$ cat config.mk
export PLATFORM = asap7
export DESIGN_NAME = bram_s1_fifo_ctrl_flat
export DESIGN_NICKNAME = d
export VERILOG_FILES = /design/src/rtl/bram_fifo_pkg.sv /design/src/rtl/bram_s1_fifo_ctrl_if.sv /design/src/rtl/bram_s1_fifo_ctrl.sv /design/src/flat_wrapper.sv
export SDC_FILE = /design/constraint.sdc
export NUM_CORES = 1
export LEC_CHECK = 0
export ABC_AREA = 1
export BUFFER_PORTS_ARGS = -buffer_cell BUFx2_ASAP7_75t_R
export CORE_MARGIN = 1
export CORE_UTILIZATION = 52
export CORNER = TC
export DETAILED_ROUTE_END_ITERATION = 16
export PLACE_DENSITY = 0.8
export SLEW_MARGIN = 10
export SYNTH_ARGS = -nofsm -noshare
export SYNTH_HDL_FRONTEND = slang
export SYNTH_SLANG_ARGS = --single-unit
$ cat constraint.sdc
# times in ps, capacitances in fF
create_clock -name clk_i -period 490 [get_ports clk_i]
set_input_delay 0 -clock clk_i [delete_from_list [all_inputs] [get_ports clk_i]]
set_output_delay 0 -clock clk_i [all_outputs]
set_load 0.5 [all_outputs]
$ cat src/rtl/bram_fifo_pkg.sv
// rtl/bram_fifo_pkg.sv - geometry and flag thresholds shared by the block-RAM FIFO controllers
package bram_fifo_pkg;
   localparam int ADDR_W_S1        = 14;
   localparam int DEPTH_S1         = 1 << ADDR_W_S1;
   localparam int AFULL_THRESH_S1  = DEPTH_S1 - 4;
   localparam int AEMPTY_THRESH_S1 = 4;
endpackage

$ cat src/rtl/bram_s1_fifo_ctrl_if.sv
// rtl/bram_s1_fifo_ctrl_if.sv - producer/consumer side of the 16Kx1 FIFO controller
interface bram_s1_fifo_ctrl_if
   import bram_fifo_pkg::*;
#(
   parameter int ADDR_W = ADDR_W_S1
);
   logic              wr_en;
   logic              wr_data;
   logic              full;
   logic              afull;
   logic              wr_err;
   logic              rd_en;
   logic              rd_data;
   logic              rd_valid;
   logic              empty;
   logic              aempty;
   logic              rd_err;
   logic [ADDR_W:0]   count;

   modport master (
      output wr_en, wr_data, rd_en,
      input  full, afull, wr_err, rd_data, rd_valid, empty, aempty, rd_err, count
   );

   modport slave (
      input  wr_en, wr_data, rd_en,
      output full, afull, wr_err, rd_data, rd_valid, empty, aempty, rd_err, count
   );
endinterface

$ cat src/rtl/bram_s1_fifo_ctrl.sv
// rtl/bram_s1_fifo_ctrl.sv - pointer, occupancy and flag logic in front of a RAMB16_S1_S1
// Port A writes, port B reads; the RAM primitive itself is instantiated by the parent.
module bram_s1_fifo_ctrl
   import bram_fifo_pkg::*;
#(
   parameter int ADDR_W        = ADDR_W_S1,
   parameter int AFULL_THRESH  = AFULL_THRESH_S1,
   parameter int AEMPTY_THRESH = AEMPTY_THRESH_S1
) (
   input  logic                clk_i,
   input  logic                rst_i,
   bram_s1_fifo_ctrl_if.slave  fifo_if,
   output logic [ADDR_W-1:0]   ram_addra_o,
   output logic                ram_dia_o,
   output logic                ram_ena_o,
   output logic                ram_wea_o,
   output logic                ram_ssra_o,
   output logic [ADDR_W-1:0]   ram_addrb_o,
   output logic                ram_enb_o,
   output logic                ram_ssrb_o,
   input  logic                ram_dob_i
);
   localparam int CW = ADDR_W + 1;
   localparam logic [CW-1:0] DEPTH_C  = CW'(2 ** ADDR_W);
   localparam logic [CW-1:0] AFULL_C  = CW'(AFULL_THRESH);
   localparam logic [CW-1:0] AEMPTY_C = CW'(AEMPTY_THRESH);

   logic [ADDR_W-1:0] wr_ptr_q, wr_ptr_d, rd_ptr_q, rd_ptr_d;
   logic [CW-1:0]     count_q, count_d;
   logic              full_q, full_d, afull_q, afull_d;
   logic              empty_q, empty_d, aempty_q, aempty_d;
   logic              wr_err_q, wr_err_d, rd_err_q, rd_err_d;
   logic              rd_valid_q;
   logic              wr_acc, rd_acc;

   // No bypass: a full FIFO refuses writes even when a read drains it in the same cycle,
   // which also guarantees the two RAM ports never hit the same address together.
   assign wr_acc = fifo_if.wr_en & ~full_q;
   assign rd_acc = fifo_if.rd_en & ~empty_q;

   always_comb begin
      wr_ptr_d = wr_ptr_q;
      rd_ptr_d = rd_ptr_q;
      count_d  = count_q;
      if (wr_acc) wr_ptr_d = wr_ptr_q + 1'b1;
      if (rd_acc) rd_ptr_d = rd_ptr_q + 1'b1;
      case ({wr_acc, rd_acc})
         2'b10:   count_d = count_q + 1'b1;
         2'b01:   count_d = count_q - 1'b1;
         default: count_d = count_q;
      endcase
   end

   // Flags look at the next count so they are exact the cycle after the change.
   always_comb begin
      full_d   = (count_d == DEPTH_C);
      afull_d  = (count_d >= AFULL_C);
      empty_d  = (count_d == '0);
      aempty_d = (count_d <= AEMPTY_C);
      wr_err_d = wr_err_q | (fifo_if.wr_en & full_q);
      rd_err_d = rd_err_q | (fifo_if.rd_en & empty_q);
   end

   always_ff @(posedge clk_i) begin
      if (rst_i) begin
         wr_ptr_q   <= '0;
         rd_ptr_q   <= '0;
         count_q    <= '0;
         full_q     <= 1'b0;
         afull_q    <= 1'b0;
         empty_q    <= 1'b1;
         aempty_q   <= 1'b1;
         wr_err_q   <= 1'b0;
         rd_err_q   <= 1'b0;
         rd_valid_q <= 1'b0;
      end else begin
         wr_ptr_q   <= wr_ptr_d;
         rd_ptr_q   <= rd_ptr_d;
         count_q    <= count_d;
         full_q     <= full_d;
         afull_q    <= afull_d;
         empty_q    <= empty_d;
         aempty_q   <= aempty_d;
         wr_err_q   <= wr_err_d;
         rd_err_q   <= rd_err_d;
         rd_valid_q <= rd_acc;
      end
   end

   assign ram_addra_o = wr_ptr_q;
   assign ram_dia_o   = fifo_if.wr_data;
   assign ram_ena_o   = wr_acc & ~rst_i;
   assign ram_wea_o   = wr_acc & ~rst_i;
   assign ram_ssra_o  = rst_i;
   assign ram_addrb_o = rd_ptr_q;
   assign ram_enb_o   = rd_acc & ~rst_i;
   assign ram_ssrb_o  = rst_i;

   assign fifo_if.full     = full_q;
   assign fifo_if.afull    = afull_q;
   assign fifo_if.wr_err   = wr_err_q;
   assign fifo_if.empty    = empty_q;
   assign fifo_if.aempty   = aempty_q;
   assign fifo_if.rd_err   = rd_err_q;
   assign fifo_if.count    = count_q;
   assign fifo_if.rd_valid = rd_valid_q;
   assign fifo_if.rd_data  = ram_dob_i;
endmodule

$ cat src/flat_wrapper.sv
// flat-port wrapper written by rule: the top's interface ports become plain ports
module bram_s1_fifo_ctrl_flat import bram_fifo_pkg::*;
#(
   parameter int ADDR_W        = ADDR_W_S1,
   parameter int AFULL_THRESH  = AFULL_THRESH_S1,
   parameter int AEMPTY_THRESH = AEMPTY_THRESH_S1
)
  (clk_i, rst_i, ram_addra_o, ram_dia_o, ram_ena_o, ram_wea_o, ram_ssra_o, ram_addrb_o, ram_enb_o, ram_ssrb_o, ram_dob_i, fifo_if_wr_en, fifo_if_wr_data, fifo_if_rd_en, fifo_if_full, fifo_if_afull, fifo_if_wr_err, fifo_if_rd_data, fifo_if_rd_valid, fifo_if_empty, fifo_if_aempty, fifo_if_rd_err, fifo_if_count);
  bram_s1_fifo_ctrl_if #(.ADDR_W(ADDR_W)) fifo_if_i ();
  input  logic clk_i;
  input  logic rst_i;
  output logic [ADDR_W-1:0] ram_addra_o;
  output logic ram_dia_o;
  output logic ram_ena_o;
  output logic ram_wea_o;
  output logic ram_ssra_o;
  output logic [ADDR_W-1:0] ram_addrb_o;
  output logic ram_enb_o;
  output logic ram_ssrb_o;
  input  logic ram_dob_i;
  input wire logic [$bits(fifo_if_i.wr_en)-1:0] fifo_if_wr_en;
  input wire logic [$bits(fifo_if_i.wr_data)-1:0] fifo_if_wr_data;
  input wire logic [$bits(fifo_if_i.rd_en)-1:0] fifo_if_rd_en;
  output wire logic [$bits(fifo_if_i.full)-1:0] fifo_if_full;
  output wire logic [$bits(fifo_if_i.afull)-1:0] fifo_if_afull;
  output wire logic [$bits(fifo_if_i.wr_err)-1:0] fifo_if_wr_err;
  output wire logic [$bits(fifo_if_i.rd_data)-1:0] fifo_if_rd_data;
  output wire logic [$bits(fifo_if_i.rd_valid)-1:0] fifo_if_rd_valid;
  output wire logic [$bits(fifo_if_i.empty)-1:0] fifo_if_empty;
  output wire logic [$bits(fifo_if_i.aempty)-1:0] fifo_if_aempty;
  output wire logic [$bits(fifo_if_i.rd_err)-1:0] fifo_if_rd_err;
  output wire logic [$bits(fifo_if_i.count)-1:0] fifo_if_count;
  assign fifo_if_i.wr_en = fifo_if_wr_en;
  assign fifo_if_i.wr_data = fifo_if_wr_data;
  assign fifo_if_i.rd_en = fifo_if_rd_en;
  assign fifo_if_full = fifo_if_i.full;
  assign fifo_if_afull = fifo_if_i.afull;
  assign fifo_if_wr_err = fifo_if_i.wr_err;
  assign fifo_if_rd_data = fifo_if_i.rd_data;
  assign fifo_if_rd_valid = fifo_if_i.rd_valid;
  assign fifo_if_empty = fifo_if_i.empty;
  assign fifo_if_aempty = fifo_if_i.aempty;
  assign fifo_if_rd_err = fifo_if_i.rd_err;
  assign fifo_if_count = fifo_if_i.count;
  bram_s1_fifo_ctrl #(.ADDR_W(ADDR_W), .AFULL_THRESH(AFULL_THRESH), .AEMPTY_THRESH(AEMPTY_THRESH)) u_core (.clk_i(clk_i), .rst_i(rst_i), .fifo_if(fifo_if_i), .ram_addra_o(ram_addra_o), .ram_dia_o(ram_dia_o), .ram_ena_o(ram_ena_o), .ram_wea_o(ram_wea_o), .ram_ssra_o(ram_ssra_o), .ram_addrb_o(ram_addrb_o), .ram_enb_o(ram_enb_o), .ram_ssrb_o(ram_ssrb_o), .ram_dob_i(ram_dob_i));
endmodule
Word level (Yosys, flattened, before mapping)

Cells that the tools add are included.
W data, S select, Z words.

Bits in writable memories: 0
Output and inout bits: 57
Memories kept: 0
Register bits after elaboration: 50
Latch bits: 0
Bits in read-only memories: 0
Input bits: 6

Mux-type cells: 1
Add/sub/neg operators: 4
Shifts and indexed selects: 0
Equal/unequal tests: 3
Reduce and logical (&&, ||, !) cells: 1
Bitwise operators: 11
$lt $le $gt $ge: 2
$mul: 0
Div/mod/pow operators: 0

Operator list:

| kind                    | number |
|---|---|
| $pmux W15 S2            | 1 |
| $add A14 B1 Y14 const B | 2 |
| $add A15 B1 Y15 const B | 1 |
| $eq A15 B15 Y1 const B  | 1 |
| $ge A15 B14 Y1 const B  | 1 |
| $le A15 B3 Y1 const B   | 1 |
| $logic_not A15 Y1       | 1 |
| $sub A15 B1 Y15 const B | 1 |
| $and A1 B1 Y1           | 6 |
| $not A1 Y1              | 3 |
| $eq A2 B1 Y1 const B    | 1 |
| $eq A2 B2 Y1 const B    | 1 |
| $or A1 B1 Y1            | 2 |

Depth between registers and ports, before layout

Gate-level depths: netlist of the first run.

Word-level depth: 5
Mapped depth: 18

Least setup slack after synthesis of the first run

OpenSTA, ideal clock, no wires.

Kind: reg2reg
Start: register u_core.empty_q, in the netlist u_core.fifo_if.empty
End: register u_core.full_q, in the netlist u_core.fifo_if.full
Cell stages (with the launch flop): 19
Arrival: 404.5 ps
Library setup time: 20.4 ps
Slack: 65.0 ps
Clock period less this slack: 425.0 ps
Path buffers: 2
Cells stage by stage: DFFHQNx1 AND2x4 NAND2x2 BUFx12f BUFx6f INVx3 FAx1 INVx1 NAND3x1 NOR2x1 NAND2x1 AOI21x1 AOI21x1 NOR2x1 NOR2x1 XOR2x2 NOR2x2 INVx3 NOR2x1

Longest elaborated chain between the ends: 5

RTL lines:

| item                                                | RTL line                | RTL |
|---|---|---|
| start, declared                                     | bram_s1_fifo_ctrl.sv:31 | `logic empty_q, empty_d, aempty_q, aempty_d;` |
| start signal, assigned                              | bram_s1_fifo_ctrl.sv:82 | `empty_q <= empty_d;` |
| $not A1 Y1 *                                        | bram_s1_fifo_ctrl.sv:39 | `assign rd_acc = fifo_if.rd_en & ~empty_q;` |
| $and A1 B1 Y1 *                                     | bram_s1_fifo_ctrl.sv:39 |  |
| $eq A2 B1 Y1 / $eq A2 B2 Y1 (equally long branches) | bram_s1_fifo_ctrl.sv:47 | `case ({wr_acc, rd_acc})` |
| $pmux W15 S2 *                                      | bram_s1_fifo_ctrl.sv:47 |  |
| $eq A15 B15 Y1 *                                    | bram_s1_fifo_ctrl.sv:56 | `full_d = (count_d == DEPTH_C);` |
| end signal, assigned                                | bram_s1_fifo_ctrl.sv:80 | `full_q <= full_d;` |
| end, declared                                       | bram_s1_fifo_ctrl.sv:30 | `logic full_q, full_d, afull_q, afull_d;` |

Every way passes the cells marked *; elsewhere a longest branch is shown, timed or not.
A chain may end at the register's enable or synchronous reset.

Worst setup path in the final report of the first run

Ends and elaborated chain as after synthesis.

==> metrics, run 1 <==
TritonCTS clock tree built; worst hold slack after final layout 0.0144 ps; IO Count 63; number of max-cap violations 0; fraction of layout cells with a size suffix above 1 26.0%; Clock Path Buffers 2; Core Footprint 107 µm²; Die Outline Area between 150 and 200 µm²; register area between 10 and 15 µm²; count of port buffers added during placement a little under 60; number of hold violations in the final report 0; top fanout value on the critical path 11; internal cell power 0.221 mW; post-layout utilization of the core 59.2%; CP required 535 ps; Via-to-Cell Ratio 6.46; pin count of the biggest net entering global routing 38; global-route total usage across every layer under 10%; layer with the highest usage M2; number of warnings printed during yosys synthesis 1; CTS H-Tree Depth 2; class of the most critical hold timing path in -> out; list of most frequent post-synthesis cells INVx1 (86), NOR2x1 (54), DFFHQNx1 (50); number of buffers added by the clock tree synthesis step 5; asr flop ratio synth 0%; synthesized instance count 498; Yosys top cell area share between 20% and 30%; kind of end point of the critical path flip-flop; Post-CTS Repair Setup Buffers 0; DRC viols 0; root buffer selected by CTS BUFx2; global-route wire length before repair 1.72 mm; worst-skew pair later-pin latency 59 ps; total power divided by cell area 5280 nW/µm²; remaining global-route overflow 0; Fill cells 579; most frequently used flop master after synthesis DFFHQNx1; Antenna Violating Nets Remaining 0; leading cell types by total area after synthesis DFFHQNx1 (26%), AOI21x1 (8.6%), NOR2x1 (8.3%), NAND2x1 (7.4%), INVx1 (6.6%); Gates resized, CTS repair 0; routed vias between 4000 and 5000; final clock skew 6.31 ps; worst-case headroom to the max-slew limit 32.5%; Horiz. Die Dim 12.5 µm; part of the total power dissipated in the clock network 26.9%; final routed wirelength across all metal layers between 1 and 1.5 mm; final setup vio count 0; most numerous cell in the Yosys netlist INVx1; switching power summed over all nets 0.113 mW; DIE HEIGHT 12.5 µm; distinct cell type count after synthesis 33; average size of a mapped cell 0.115 µm²; post-detail-place hpwl between 800 and 900 µm; summed instance area of the synthesized netlist 57.1 µm²; Max rail drop VDD 2.34 mV; WP data arrival 482 ps; cell taking the most area after synthesis DFFHQNx1; clock-pin slew on the worst setup and hold paths 47 ps; wire per inst 1.67 µm; max-slew violations 0; Initial DRT Pass Iterations 3; GR Util M3 18.3%; reported leakage power 54.9 nW; upper clock frequency limit ~2300 MHz; CP Class reg -> reg; status finished clean; site row count 38; Sw Ratio 33.9%; multi-input combinational cell area ~36 µm²; starting density of the core 53.4%; final instance area 63.3 µm²; Mapped Nets 505; number of global-route vias before repair 3882; M4 track demand over resource 2.09%; Cell Area, Placed 61.7 µm²; routability congestion estimate 0.616; part of the total power dissipated in sequential elements 40.0%; area growth from synthesis to final layout 10.8%; transition time of the tightest slew-check pin 216 ps; ANT cells 0; GR Util M2 a little under a fifth; final period utilization 89.1%; net count of the finished layout 557; synthesized flop and latch total 50; setup repair after global routing missed its margin false; min cycle time layout about 440 ps; share of power burned in combinational logic 33.0%; startpoint type of the worst setup path flip-flop; violation count after the first detailed-route iteration 39; sum of negative setup slack 0 ps; sequential cell area fraction in the yosys report between 20% and 30%; total number of clock tree sinks 50
worst max-delay path, stage by stage, from the launching register on:
cell and delay, ps:
DFFHQNx1 69, NAND2x1 68, NOR3x1 53, NOR2x1 29, INVx1 22, AOI21x1 29, AOI21x1 24, AOI21x1 17
NOR2x1 13, NOR2x1 17, XOR2x2 34, NOR2x2 18, INVx3 13, NOR2x1 12
power groups by stage:
stage | Sequential (mW) | Combinational [mW] | Clock [mW]
floorplan | 0.138 | 0.0973 | 0
global placement | 0.139 | 0.108 | 0
detailed placement | 0.139 | 0.110 | 0
CTS | 0.134 | 0.111 | 0.0908
global route | 0.134 | 0.116 | 0.0940
finish | 0.134 | 0.110 | 0.0899
per-stage QoR:
stage	std cells	setup WS (ps)	total power [mW]
CTS	626	54.0	0.335
floorplan	498	65.0	0.235
detailed placement	614	60.6	0.249
global route	626	30.7	0.344
finish	626	53.4	0.334
global placement	614	68.3	0.247
layer usage:
layer / share of wire [%] / wire, µm
M4: 7.4 / 78
M5: 3.5 / 37
M3: 51 / 538
M6: 0 / 0
M7: 0 / 0
M2: 38 / 393
final cells by class:
cell class,instances,area share (%)
multi-input combinational,332,56.9
sequential,50,23.0
timing repair buffer,66,7.77
inverter,95,6.82
tap,76,3.50
clock buffer,7,1.96
cells in the final DEF (no fill, tap or decap):
master,n
BUFx24,2
XNOR2x2,1
INVx2,7
INVx3,2
AND4x1,1
AND5x1,3
BUFx6f,1
OR3x1,3
FAx1,1
AO22x1,1
OAI21x1,31
NAND2x2,9
OR4x1,4
NAND3x1,12
AND2x2,14
INVx1,86
BUFx2,68
NAND2x1,48
NOR3x1,11
AOI21x1,42
DFFHQNx1,50
NOR2x2,6
AO21x1,23
NOR2x1,54
XOR2x1,1
AOI211x1,1
AND2x4,2
BUFx3,2
OA21x2,8
AND3x1,35
XOR2x2,20
AO21x2,1
final timing paths:
| check | start | slack, ps | depth (start not counted) | end |
|---|---|---|---|---|
| max | u_core.fifo_if.empty | 53 | 13 | u_core.fifo_if.full |
| min reg2reg | u_core.ram_addra_o[3] | 62 | 1 | u_core.ram_addra_o[3] |
| max reg2reg | u_core.fifo_if.empty | 53 | 13 | u_core.fifo_if.full |
| min | fifo_if_wr_data | 0.01 | 0 | ram_dia_o |
what timing repair did:
action | CTS | global route
hold buffers | 5 | 0
hold endpoints to repair | 4 | 0
setup endpoints to repair | 0 | 0
state kept, by name (all words and copies together) (netlist names):
name,count
u_core.fifo_if.full,1
u_core.ram_addra_o,14
u_core.fifo_if.empty,1
u_core.fifo_if.wr_err,1
u_core.fifo_if.rd_valid,1
u_core.fifo_if.aempty,1
u_core.fifo_if.count,15
u_core.fifo_if.rd_err,1
u_core.ram_addrb_o,14
u_core.fifo_if.afull,1
cells by family (layout without fill, tap and decap cells):
family	after synthesis	count (layout)	share of synthesized area, %
AOI/OAI and AO/OA	107	107	20.6
buffers and inverters	116	168	11.4
xor gates and xnor gates	22	22	6.21
adders and majority gates	1	1	0.358
and+or+nand+nor	202	202	35.9
DFF	50	50	25.5
Power figures use the tool's default switching activity.
==> inputs of run 2 (changes only) <==
--- a/config.mk
+++ b/config.mk
@@ -11,6 +11,7 @@
 export CORE_UTILIZATION = 52
 export CORNER = TC
 export DETAILED_ROUTE_END_ITERATION = 16
+export MAX_ROUTING_LAYER = M5
 export PLACE_DENSITY = 0.8
 export SLEW_MARGIN = 10
 export SYNTH_ARGS = -nofsm -noshare
==> run 2 against run 1 <==
  * Sequential cell count is the same
  * Core utilization decreased by 0.52 points
  * Final cell count grew 0.16%
  * Global-route usage rose by 2.7 points
==> metrics, run 2 (same netlist as run 1, synthesis figures left out) <==
DRC viols 0 (unchanged); worst-case headroom to the max-slew limit 31.4% (-1.1 points); starting density of the core 53.4% (unchanged); worst-case setup margin in the final layout 47.1 ps (-6.31 ps); setup repair after global routing missed its margin false; final period utilization 90.4% (+1.3 points); CP Class reg -> reg; final setup vio count 0 (unchanged); transition time of the tightest slew-check pin 220 ps (+3.44 ps); kind of end point of the critical path flip-flop; violation count after the first detailed-route iteration 32 (-18%); TritonCTS clock tree built; Horiz. Die Dim 12.5 µm (unchanged); worst setup slack before clock tree synthesis 59.2 ps (-1.36 ps); Cell Area, Placed 61.7 µm² (unchanged); Antenna Violating Nets Remaining 0 (unchanged); worst-skew pair later-pin latency 61 ps (+2 ps); post-detail-place hpwl 868 µm (+0.73%); pin count of the biggest net entering global routing 38 (unchanged); sum of negative setup slack 0 ps (unchanged); Fill cells 577 (-0.35%); Initial DRT Pass Iterations 3 (unchanged); Via-to-Cell Ratio 6.42 (-0.58%); DIE HEIGHT 12.5 µm (unchanged); top library cells by usage in the layout, fill and taps aside INVx1 (86), BUFx2 (68), NOR2x1 (54); IO Count 63 (unchanged); wire per inst 1.68 µm (+0.51%); number of hold violations in the final report 0 (unchanged); clock-pin slew on the worst setup and hold paths 51 ps (+4 ps); final clock skew 7.80 ps (+1.49 ps); number of buffers added by the clock tree synthesis step 5 (unchanged); number of max-cap violations 0 (unchanged); count of port buffers added during placement 58 (unchanged); CTS H-Tree Depth 2 (unchanged); site row count 38 (unchanged); post-layout utilization of the core 58.6% (-0.52 points); total power divided by cell area 4820 nW/µm² (-8.7%); WP data arrival 489 ps (+8 ps); Max rail drop VDD 1.85 mV (-21%); top fanout value on the critical path 11 (unchanged); commonest non-fill, non-tap cell in the layout INVx1; fraction of layout cells with a size suffix above 1 26.1% (+0.13 points); global-route total usage across every layer 11.3% (+2.7 points); global-route wire length before repair 1.75 mm (+1.7%); final instance area 62.7 µm² (-0.88%); routed vias 4027 (-0.42%); Clock Path Buffers 2 (unchanged); routability congestion estimate 0.646 (+4.9%); total number of clock tree sinks 50 (unchanged); CP required 536 ps (about the same); max reg flops 15 (unchanged); upper clock frequency limit 2260 MHz (-1.4%); number of global-route vias before repair 3968 (+2.2%); max-slew violations 0 (unchanged); ANT cells 0 (unchanged); final routed wirelength across all metal layers 1.05 mm (+0.67%); remaining global-route overflow 0 (unchanged); Gates resized, CTS repair 0 (unchanged); Core Footprint 107 µm² (unchanged); startpoint type of the worst setup path flip-flop; min cycle time layout 443 ps (+6.31 ps); net count of the finished layout 557 (unchanged); Die Outline Area 156 µm² (unchanged); status finished clean; area growth from synthesis to final layout 9.83%; reported leakage power 53.8 nW (-1.9%); class of the most critical hold timing path in -> out; root buffer selected by CTS BUFx2
## run 2: critical path, cell delays in order, from the launching register on
cell	delay, ps
DFFHQNx1	71
NAND2x1	70
NOR3x1	54
NOR2x1	28
INVx1	22
AOI21x1	29
AOI21x1	24
AOI21x1	17
NOR2x1	13
NOR2x1	20
XOR2x2	35
NOR2x2	18
INVx3	13
NOR2x1	12
## run 2: through the flow
stage                     hold slack [ps]  std cells  total power, mW
after floorplan                     0.858        498            0.235
after global placement             0.0119        614            0.247
after detailed placement           0.0119        614            0.249
after CTS                          0.0119        627            0.303
after global routing               0.0236        627            0.312
final                              0.0144        627            0.302
## run 2: worst paths after layout
kind                         startpoint               endpoint  slack, ps  cells after the start
hold reg to reg   u_core.ram_addra_o[3]  u_core.ram_addra_o[3]         61                      1
setup reg to reg   u_core.fifo_if.empty    u_core.fifo_if.full         47                     13
setup / recovery   u_core.fifo_if.empty    u_core.fifo_if.full         47                     13
hold / removal          fifo_if_wr_data              ram_dia_o       0.01                      0
## run 2: cell type report
class / instances / area (µm²) / share of cell area, %
clock inverter: 2 / 0.204 / 0.326
multi-input combinational: 332 / 36.0 / 57.4
inverter: 95 / 4.32 / 6.88
sequential: 50 / 14.6 / 23.3
clock buffer: 6 / 0.481 / 0.767
timing repair buffer: 66 / 4.91 / 7.84
tap: 76 / 2.22 / 3.53
## run 2: per-layer routing
metal  GRT usage (%)  wire length (µm)  vias to the layer above
M4              1.54                72                       38
M7                 -                 0                        -
M2              19.5               416                     2136
M5              2.52                38                        0
M3              18.3               527                      187
M6                 -                 0                        0
M1                 -                 -                     1666
## run 2: power breakdown
| group | switching (mW) | internal [mW] |
|---|---|---|
| clock network | 0.0417 | 0.0169 |
| registers | 0.00601 | 0.128 |
| logic | 0.0679 | 0.0420 |
| total | 0.116 | 0.187 |
## run 2: what timing repair did
action / CTS / global route
hold buffers: 5 / 0
setup endpoints to repair: 0 / 0
endpoints found under the hold margin: 9 / 0
setup buffers: 0 / 0
==> inputs of run 3 (changes only) <==
--- a/config.mk
+++ b/config.mk
@@ -12,7 +12,7 @@
 export CORNER = TC
 export DETAILED_ROUTE_END_ITERATION = 16
 export MAX_ROUTING_LAYER = M5
-export PLACE_DENSITY = 0.8
+export PLACE_DENSITY = 0.74
 export SLEW_MARGIN = 10
 export SYNTH_ARGS = -nofsm -noshare
 export SYNTH_HDL_FRONTEND = slang
==> run 3 against run 2 <==
  * Critical path depth grew 3
  * Hold slack about the same
  * Final cell count is 0.16% higher
  * Core utilization is 0.67 points higher
  * Fmax down 0.68%
  * First-iteration DRC count increased by 3.1%
  * Design area increased by 1.1%
  * Die area did not move
  * Critical path type unchanged
  * Highest routed layer unchanged
==> metrics, run 3 (same netlist as run 1, synthesis figures left out) <==
max reg flops 15 (unchanged); startpoint type of the worst setup path flip-flop; CTS H-Tree Depth 2 (unchanged); global-route total usage across every layer 10.9% (-0.42 points); root buffer selected by CTS BUFx2; ANT cells 0 (unchanged); final clock skew 6.03 ps (-1.77 ps); final setup vio count 0 (unchanged); kind of end point of the critical path flip-flop; upper clock frequency limit 2240 MHz (-0.68%); wire per inst 1.64 µm (-2.4%); worst-case headroom to the max-slew limit 58.3% (+27 points); IO Count 63 (unchanged); min cycle time layout 446 ps (+3.02 ps); sum of negative setup slack 0 ps (unchanged); fraction of layout cells with a size suffix above 1 26.3% (+0.13 points); final period utilization 91.0% (+0.62 points); total power divided by cell area 5310 nW/µm² (+10%); number of hold violations in the final report 0 (unchanged); violation count after the first detailed-route iteration 33 (+3.1%); site row count 38 (unchanged); sequence of cells on the critical path AND2x4 > NAND2x2 > INVx3 > FAx1 > INVx1 > NAND3x1 > NOR2x1 > NAND2x1 > AOI21x1 > AOI21x1 > NOR2x1 > NOR2x1 > XOR2x2 > NOR2x2 > INVx3 > NOR2x1; pin count of the biggest net entering global routing 32 (-16%); max-slew violations 0 (unchanged); net count of the finished layout 558 (+0.18%); starting density of the core 53.4% (unchanged); post-layout utilization of the core 59.3% (+0.67 points); worst-skew pair later-pin latency 59 ps (-2 ps); global-route wire length before repair 1.68 mm (-3.7%); reported leakage power 55.1 nW (+2.3%); Antenna Violating Nets Remaining 0 (unchanged); class of the most critical hold timing path in -> out; DRC viols 0 (unchanged); TritonCTS clock tree built; top fanout value on the critical path 12 (+1); remaining global-route overflow 0 (unchanged); count of port buffers added during placement 58 (unchanged); commonest non-fill, non-tap cell in the layout INVx1; Core Footprint 107 µm² (unchanged); Top delay family on crit path simple AND/OR/NAND/NOR gates; clock-pin slew on the worst setup and hold paths 48 ps (-3 ps); transition time of the tightest slew-check pin 133 ps (-86.2 ps); CP required 536 ps (about the same); Initial DRT Pass Iterations 2 (-1); final routed wirelength across all metal layers 1.03 mm (-2.3%); worst hold slack after final layout 0.0114 ps (-0.00291 ps); Gates resized, CTS repair 0 (unchanged); Via-to-Cell Ratio 6.38 (-0.66%); total number of clock tree sinks 50 (unchanged); DIE HEIGHT 12.5 µm (unchanged); Horiz. Die Dim 12.5 µm (unchanged); Clock Path Buffers 2 (unchanged); number of buffers added by the clock tree synthesis step 5 (unchanged); Max rail drop VDD 2.34 mV (+27%); biggest cell delay along the critical path 70 ps (about the same); cell occurring most often along the worst timing path NOR2x1; setup repair after global routing missed its margin false; status finished clean; number of buffer and inverter instances along the worst setup path 3 (+1); Die Outline Area 156 µm² (unchanged); area growth from synthesis to final layout 11.1%; number of max-cap violations 0 (unchanged); post-detail-place hpwl 847 µm (-2.4%); routability congestion estimate 0.602 (-6.9%); CP Class reg -> reg; CP max-delay cell DFFHQNx1; number of global-route vias before repair 3860 (-2.7%); routed vias 4007 (-0.50%); WP data arrival 492 ps (+3 ps); top library cells by usage in the layout, fill and taps aside INVx1 (86), BUFx2 (68), NOR2x1 (54)
## run 3: changes by cell type in the layout (fill, tap and decap cells not counted)
cell / delta
BUFx24: +2
INVx5: -2
BUFx3: +1
BUFx4f: -1
INVx3: +1
## run 3: worst paths after layout
kind,start,end,slack [ps],depth (start not counted)
worst max-delay path,u_core.fifo_if.empty,u_core.fifo_if.full,44,16
worst min-delay path,ram_dob_i,fifo_if_rd_data,0.01,0
worst max register to register,u_core.fifo_if.empty,u_core.fifo_if.full,44,16
worst min register to register,u_core.ram_addrb_o[3],u_core.ram_addrb_o[3],61,1
## run 3: what timing repair did
action	4_1_cts	5_1_grt
hold buffers	5	0
setup buffers	0	0
endpoints found under the hold margin	8	0
## run 3: metal layers
layer / GRT usage (%) / routed length [µm] / vias to the layer above
M4: 1.70 / 76 / 43
M5: 2.33 / 38 / 0
M7: - / 0 / -
M2: 19.8 / 420 / 2122
M1: - / - / 1668
M6: - / 0 / 0
M3: 16.6 / 494 / 174
## run 3: report_power, final
part / switching, mW / internal [mW]
Combinational: 0.0679 / 0.0421
Clock: 0.0411 / 0.0517
Sequential: 0.00608 / 0.128
Total: 0.115 / 0.221
## run 3: area by class of cell
cell class / count / area, µm²
Clock inverter: 1 / 0.0729
Inverter: 95 / 4.32
Multi-Input combinational cell: 332 / 36.0
Sequential cell: 50 / 14.6
Tap cell: 76 / 2.22
Clock buffer: 7 / 1.24
Fill cell: 601 / 43.5
Timing Repair Buffer: 67 / 5.00
## run 3: metrics by stage
stage               instances  setup WS, ps  power (mW)  cell area, µm²
floorplan                 498          65.0       0.235            57.1
global placement          615          57.0       0.248            61.7
detailed placement        615          50.6       0.249            61.7
CTS                       628          42.1       0.338            63.4
global route              628          21.8       0.347            63.4
finish                    628          44.0       0.337            63.4
